File: config.mk
export PLATFORM = asap7
export DESIGN_NAME = mcpu_ctrl
export DESIGN_NICKNAME = d
export VERILOG_FILES = /design/src/rtl/mcpu_ctrl.sv
export SDC_FILE = /design/constraint.sdc
export NUM_CORES = 1
export LEC_CHECK = 0
export BUFFER_PORTS_ARGS = -buffer_cell BUFx2_ASAP7_75t_R
export CORE_ASPECT_RATIO = 1.25
export CORE_MARGIN = 2
export CORE_UTILIZATION = 41
export CORNER = BC
export DETAILED_ROUTE_END_ITERATION = 12
export HOLD_SLACK_MARGIN = 3.0
export PLACE_DENSITY = 0.75
export SLEW_MARGIN = 20
export SYNTH_ARGS = -nofsm -noshare
export SYNTH_HDL_FRONTEND = slang
export SYNTH_SLANG_ARGS = --single-unit
export TNS_END_PERCENT = 50
File: constraint.sdc
# times in ps, capacitances in fF
create_clock -name clk -period 205 [get_ports clk]
set_input_delay 20.5 -clock clk [delete_from_list [all_inputs] [get_ports clk]]
set_output_delay 20.5 -clock clk [all_outputs]
set_load 5 [all_outputs]
File: src/rtl/mcpu_ctrl.sv
// Multi-cycle MIPS control unit: Moore FSM sequencing IF/ID/EX/MEM/WB over a shared datapath,
// with a bounded wait on MIO_ready for every memory access.
module mcpu_ctrl #(
    parameter int WAIT_MAX = 255
) (
    input  logic       clk,
    input  logic       reset,
    input  logic       MIO_ready,
    input  logic [5:0] OPcode,
    input  logic [5:0] Fun,
    input  logic       zero,
    output logic       PCWrite,
    output logic       IorD,
    output logic       MemRead,
    output logic       mem_w,
    output logic       IRWrite,
    output logic       RegWrite,
    output logic [1:0] RegDst,
    output logic [1:0] MemtoReg,
    output logic       ALUSrcA,
    output logic [1:0] ALUSrcB,
    output logic       SignExt,
    output logic [1:0] PCSource,
    output logic [2:0] ALU_Control,
    output logic       CPU_MIO,
    output logic       illegal_inst,
    output logic       mio_timeout,
    output logic [4:0] state_out
);

    typedef enum logic [4:0] {
        S_IF  = 5'd0,  S_ID  = 5'd1,  S_MA  = 5'd2,  S_MRD = 5'd3,
        S_WBL = 5'd4,  S_MWR = 5'd5,  S_EXR = 5'd6,  S_WBR = 5'd7,
        S_BR  = 5'd8,  S_J   = 5'd9,  S_EXI = 5'd10, S_WBI = 5'd11,
        S_JAL = 5'd12, S_JR  = 5'd13
    } state_t;

    localparam logic [7:0] WAIT_LAST = 8'(WAIT_MAX - 1);
    localparam bit         WAIT_EN   = (WAIT_MAX != 0);

    state_t     state_q, state_d, dec_state;
    logic [7:0] wait_cnt_q, wait_cnt_d;
    logic       op_alt_q, op_alt_d;
    logic       mem_wait, timeout_hit, illegal, r_funct_ok;

    assign r_funct_ok  = Fun inside {6'h20, 6'h22, 6'h24, 6'h25, 6'h26, 6'h27, 6'h2A};
    assign mem_wait    = (state_q == S_IF || state_q == S_MRD || state_q == S_MWR) && !MIO_ready;
    assign timeout_hit = WAIT_EN && mem_wait && (wait_cnt_q == WAIT_LAST);
    assign state_out   = state_q;

    // op_alt captures sw-vs-lw and bne-vs-beq in ID so later states need not re-read the IR
    always_comb begin
        state_d  = state_q;
        op_alt_d = op_alt_q;
        illegal  = 1'b0;
        case (state_q)
            S_IF:  if (MIO_ready) state_d = S_ID;
            S_ID: begin
                op_alt_d = (OPcode == 6'h2B) || (OPcode == 6'h05);
                case (OPcode)
                    6'h23, 6'h2B: state_d = S_MA;
                    6'h00: begin
                        if (Fun == 6'h08) begin
                            state_d = S_JR;
                        end else if (r_funct_ok) begin
                            state_d = S_EXR;
                        end else begin
                            state_d = S_IF;
                            illegal = 1'b1;
                        end
                    end
                    6'h04, 6'h05: state_d = S_BR;
                    6'h02: state_d = S_J;
                    6'h03: state_d = S_JAL;
                    6'h08, 6'h0C, 6'h0D, 6'h0A: state_d = S_EXI;
                    default: begin
                        state_d = S_IF;
                        illegal = 1'b1;
                    end
                endcase
            end
            S_MA:  state_d = op_alt_q ? S_MWR : S_MRD;
            S_MRD: if (MIO_ready) state_d = S_WBL;
            S_MWR: if (MIO_ready) state_d = S_IF;
            S_EXR: state_d = S_WBR;
            S_EXI: state_d = S_WBI;
            default: state_d = S_IF;
        endcase
        if (timeout_hit) state_d = S_IF;

        wait_cnt_d = wait_cnt_q;
        if (state_d != state_q || timeout_hit) begin
            wait_cnt_d = 8'd0;
        end else if (mem_wait && wait_cnt_q != 8'hFF) begin
            wait_cnt_d = wait_cnt_q + 8'd1;
        end
    end

    always_ff @(posedge clk) begin
        if (!reset) begin
            state_q    <= S_IF;
            wait_cnt_q <= 8'd0;
            op_alt_q   <= 1'b0;
        end else begin
            state_q    <= state_d;
            wait_cnt_q <= wait_cnt_d;
            op_alt_q   <= op_alt_d;
        end
    end

    assign dec_state = reset ? state_q : S_IF;

    always_comb begin
        PCWrite      = 1'b0;
        IorD         = 1'b0;
        MemRead      = 1'b0;
        mem_w        = 1'b0;
        IRWrite      = 1'b0;
        RegWrite     = 1'b0;
        RegDst       = 2'b00;
        MemtoReg     = 2'b00;
        ALUSrcA      = 1'b0;
        ALUSrcB      = 2'b00;
        SignExt      = 1'b0;
        PCSource     = 2'b00;
        ALU_Control  = 3'b010;
        CPU_MIO      = 1'b0;
        illegal_inst = illegal;
        mio_timeout  = timeout_hit;
        case (dec_state)
            S_IF: begin
                MemRead = 1'b1;
                CPU_MIO = 1'b1;
                ALUSrcB = 2'b01;
                IRWrite = MIO_ready;
                PCWrite = MIO_ready;
            end
            S_ID: begin
                ALUSrcB = 2'b11;
                SignExt = 1'b1;
            end
            S_MA: begin
                ALUSrcA = 1'b1;
                ALUSrcB = 2'b10;
                SignExt = 1'b1;
            end
            S_MRD: begin
                IorD    = 1'b1;
                MemRead = 1'b1;
                CPU_MIO = 1'b1;
            end
            S_WBL: begin
                MemtoReg = 2'b01;
                RegWrite = 1'b1;
            end
            S_MWR: begin
                IorD    = 1'b1;
                mem_w   = 1'b1;
                CPU_MIO = 1'b1;
            end
            S_EXR: begin
                ALUSrcA = 1'b1;
                case (Fun)
                    6'h22:   ALU_Control = 3'b110;
                    6'h24:   ALU_Control = 3'b000;
                    6'h25:   ALU_Control = 3'b001;
                    6'h26:   ALU_Control = 3'b011;
                    6'h27:   ALU_Control = 3'b100;
                    6'h2A:   ALU_Control = 3'b111;
                    default: ALU_Control = 3'b010;
                endcase
            end
            S_WBR: begin
                RegDst   = 2'b01;
                RegWrite = 1'b1;
            end
            S_BR: begin
                ALUSrcA     = 1'b1;
                ALU_Control = 3'b110;
                PCSource    = 2'b01;
                PCWrite     = op_alt_q ? ~zero : zero;
            end
            S_J: begin
                PCSource = 2'b10;
                PCWrite  = 1'b1;
            end
            S_JAL: begin
                PCSource = 2'b10;
                PCWrite  = 1'b1;
                RegDst   = 2'b10;
                MemtoReg = 2'b10;
                RegWrite = 1'b1;
            end
            S_JR: begin
                PCSource = 2'b11;
                PCWrite  = 1'b1;
            end
            S_EXI: begin
                ALUSrcA = 1'b1;
                ALUSrcB = 2'b10;
                case (OPcode)
                    6'h0C:   ALU_Control = 3'b000;
                    6'h0D:   ALU_Control = 3'b001;
                    6'h0A: begin
                        ALU_Control = 3'b111;
                        SignExt     = 1'b1;
                    end
                    default: SignExt = 1'b1;
                endcase
            end
            S_WBI: RegWrite = 1'b1;
            default: ;
        endcase
        // Strobes are suppressed for the whole reset-low cycle, whatever state is still registered
        if (!reset) begin
            PCWrite      = 1'b0;
            IRWrite      = 1'b0;
            RegWrite     = 1'b0;
            MemRead      = 1'b0;
            mem_w        = 1'b0;
            CPU_MIO      = 1'b0;
            illegal_inst = 1'b0;
            mio_timeout  = 1'b0;
        end
    end

endmodule

==> results by stage <==
Run status:
- The run finished, with violations left.
- The final reports fail on negative setup slack.

Clock network:
- CTS built an H-tree with a depth of 1.
- The cell sitting at the root of the clock tree is a BUFx2_ASAP7_75t_R.
- The CTS tree is done.
- Clock-pin slew was measured on the worst setup and hold paths at 19 ps.
- The CTS buffer count is 3.
- The clock net in this run drives a total of 13 sinks.
- The clock passes through at most 2 buffers.
- In this run, post-CTS hold repair placed 0 buffers.
- The insertion delay to the later sink of the worst-skew pair is 31 ps.

Job:
- The count of max-cap constraint violations is 0.

Route:
- The detailed-route wire length is 549 µm.
- After detailed routing, the average wire length per cell comes to 1.69 µm.
- The average via count per standard cell is 6.41.
- After detailed routing, the M3 layer carries 297 µm of wire.
- The DRC violation count after routing is 0.
- The initial DRC count is 37.
- The M2 layer wirelength in the final routing is 182 µm.
- The number of vias after detailed routing is 2,077.
- The number of optimization iterations in the first detailed-route pass is 3.
- The routed wire length on M4 is 52 µm.
- The detail route stage leaves a number of antenna-violating nets equal to 0.

Power and ir drop:
- In this run, the combinational gates consume 39.4% of the power.
- The internal power of the cells totals 0.000171 W.
- The power per cell area is 8800 mW/mm².
- The total power is 0.000258 W.
- The clock group share of total power is 22.3%.
- In this run switching power makes up 33.8% of total power.
- Across the VDD grid, the largest voltage drop is 2.44 mV.
- The switching power total is 0.0000870 W.
- The part of the power in registers is 38.3%.
- The analysis attributes to cell leakage a power of 22.1 nW.

Placement:
- In this run the cell area measured after placement is 26.3 µm².
- The placer's final routability congestion estimate is 0.553.
- Once detailed placement completed, the half-perimeter wirelength came to 425 µm.
- Buffers placed on the I/O ports in this run total 41.

Die:
- Measured along the y axis, the die boundary spans 12.1 µm.
- The initial utilization of the core area, before any placement, comes to 43.1%.
- The placeable core area is 50.3 µm².
- The total I/O pin count is 43.
- The initialized floorplan defines 29 standard-cell rows.
- In this run the horizontal extent of the chip is 10.5 µm.
- The die covers 127 µm².

Logic synthesis:
- The number of storage elements in the synthesis netlist is 13.
- The number of warnings issued by yosys is 1.
- Counting every instance in the synthesized netlist gives 204.
- In the synthesized netlist the async set-or-reset flop fraction comes to 0%.
- The largest area contributor in the netlist is DFFHQNx1_ASAP7_75t_R.
- Ranked by instance count, the synthesized netlist is headed by 22 x AND2x2_ASAP7_75t_R, 21 x AO21x1_ASAP7_75t_R, 19 x AND3x1_ASAP7_75t_R, 19 x INVx1_ASAP7_75t_R.
- The net count after synthesis is 220.
- The mapped cell area is 21.7 µm².
- The unique cell type count in the Yosys netlist is 33.
- Dividing the synthesized area by the synthesized cell count gives 0.106 µm².
- By area the synthesized netlist is led by DFFHQNx1_ASAP7_75t_R 17%, AND2x2_ASAP7_75t_R 8.9%, AO21x1_ASAP7_75t_R 8.5%.
- The sequential-to-total area share from yosys stat is 17.5%.
- In this run the biggest area consumer among cell types represents 17.5% of the synthesized area.
- The most used standard cell by instance count after synthesis is AND2x2_ASAP7_75t_R.
- For this run, the leading register cell type out of synthesis is DFFHQNx1_ASAP7_75t_R.

Global routing:
- The overall routing resource usage is 5.06%.
- The first global-routing pass estimated 877 µm of wire.
- The number of global-route vias before repair is 1,951.
- The largest net degree at the start of global routing is 12.
- The remaining global-route overflow is 0.

Timing:
- The number of hold-slack violations in the final timing report was 0.
- The worst pin sits at a relative slew slack of 81.8%.
- The clock arrives with 2.77 ps of skew.
- The worst setup slack after layout is -15.1 ps.
- Based on the critical path, the design can be clocked at up to 4540 MHz.
- The clock period minus worst slack is 220 ps.
- The number of setup violations in the final report is 9.
- The share of the cycle needed by the critical path after routing is 107%.
- The total count of max-transition violations in the final report is 0.
- At the pin with the least slew margin, the transition time is 58.3 ps.
- Setup repair after global routing could not meet its margin everywhere.

Finish:
- The final design area excluding fillers is 29.3 µm².
- The number of filler instances in the final layout is 253.
- The fraction of final layout cells sized beyond drive strength 1 is 49.2%.
- The number of antenna repair diodes is 0.
- After the last flow step, the layout net total stands at 283.
- The synthesis-to-layout area growth is 35.1%.

Setup path:
- In this design, the stage delay of the slowest critical-path cell is 50 ps.
- The worst path required time is 185 ps.
- Together, buffers and inverters on the worst path number 2.
- The worst path arrival time is 200 ps.
- Grouping stages by cell kind, the critical path spends the most delay in simple AND/OR/NAND/NOR gates.
- On the critical path, the stage with the largest delay is an instance of DFFHQNx1_ASAP7_75t_R.
- Among the stages of the critical path, the cell type that occurs most often is AND3x1_ASAP7_75t_R.
- The critical path launch point type is a flop.
- Of all nets on the critical path, the largest fanout is 4.
- The critical path goes through INVx2 > AND3x1 > AND2x2 > AND3x1 > AO32x1 > OR3x1 > BUFx3.
- The path type of the worst setup path is reg -> out.
- The worst register-to-register path has a setup slack of -4 ps.
- The critical path endpoint category is an output pin.

Min path:
- The kind of path behind the tightest hold check is in -> reg.
==> per-layer routing <==
metal  GRT usage, %  part of all wire (%)  vias to the layer above
M1                -                     -                      839
M2             9.32                    33                     1064
M3             11.8                    54                      140
M4             1.64                   9.5                       34
M5             1.44                   2.9                        0
M6                0                     0                        0
M7                0                     0                        -
==> state kept, by name (all words and copies together) (netlist names) <==
name / count
state_out: 4
op_alt_q: 1
wait_cnt_q: 8
==> power groups by stage <==
stage | clock (W) | sequential [W] | combinational [W]
after floorplan | 0 | 0.000102 | 0.0000670
after global placement | 0 | 0.000102 | 0.0000877
after detailed placement | 0 | 0.000102 | 0.0000880
after CTS | 0.0000576 | 0.0000987 | 0.0000936
after global routing | 0.0000602 | 0.0000987 | 0.000105
final | 0.0000574 | 0.0000987 | 0.000101
==> final timing paths <==
| kind | to | cells past startpoint | startpoint |
|---|---|---|---|
| max | ALU_Control[1] | 7 | state_out[3] |
| min | op_alt_q | 2 | reset |
| max reg2reg | wait_cnt_q[0] | 8 | state_out[2] |
| min reg2reg | op_alt_q | 2 | op_alt_q |
==> what timing repair did <==
action,in CTS,in global routing
setup buffers,12,8
pin swaps,6,20
resized for setup,16,14
endpoints found under the setup margin,11,18
==> cell type report <==
class / instances / area [µm²] / area share (%)
Clock buffer: 4 / 0.292 / 0.996
Sequential cell: 13 / 3.81 / 13.0
Tap cell: 58 / 1.69 / 5.78
Timing Repair Buffer: 73 / 6.46 / 22.1
Tie cell: 1 / 0.0437 / 0.149
Multi-Input combinational cell: 152 / 15.8 / 54.1
Inverter: 23 / 1.15 / 3.93
==> through the flow <==
stage | instances | hold slack [ps] | setup WS (ps) | setup TNS (ps) | utilization, %
floorplan | 204 | 35.3 | 6.53 | 0 | -
global placement | 300 | 40.9 | 6.14 | 0 | 52.3
detailed placement | 300 | 40.7 | 4.42 | 0 | 52.3
CTS | 316 | 5.53 | -14.6 | -59.2 | 56.0
global route | 324 | 6.34 | -20.5 | -121 | 58.2
finish | 324 | 5.74 | -15.1 | -64.6 | 58.2
==> logic make-up (layout without fill, tap and decap cells) <==
| family | Yosys count | in the layout | share of synthesized area (%) |
|---|---|---|---|
| AND/OR/NAND/NOR | 91 | 91 | 40.1 |
| AO/OA/AOI/OAI | 52 | 52 | 25.0 |
| buffers and inverters | 38 | 100 | 10.5 |
| flip-flops | 13 | 13 | 17.5 |
| XOR/XNOR | 9 | 9 | 6.73 |
| other | 1 | 1 | 0.202 |
==> cell usage in the layout, fill, tap and decap left out, types with 6 or more instances in the layout <==
cell type	instances
OA21x2_ASAP7_75t_R	8
BUFx6f_ASAP7_75t_R	9
INVx1_ASAP7_75t_R	19
DFFHQNx1_ASAP7_75t_R	12
NOR2x1_ASAP7_75t_R	10
BUFx3_ASAP7_75t_R	33
AO21x1_ASAP7_75t_R	21
NAND2x1_ASAP7_75t_R	6
OR4x1_ASAP7_75t_R	7
AND4x1_ASAP7_75t_R	9
AND2x2_ASAP7_75t_R	20
BUFx2_ASAP7_75t_R	35
AO32x1_ASAP7_75t_R	7
AND3x1_ASAP7_75t_R	19
OR3x1_ASAP7_75t_R	8
No activity file was read; power rests on OpenSTA's default activity.
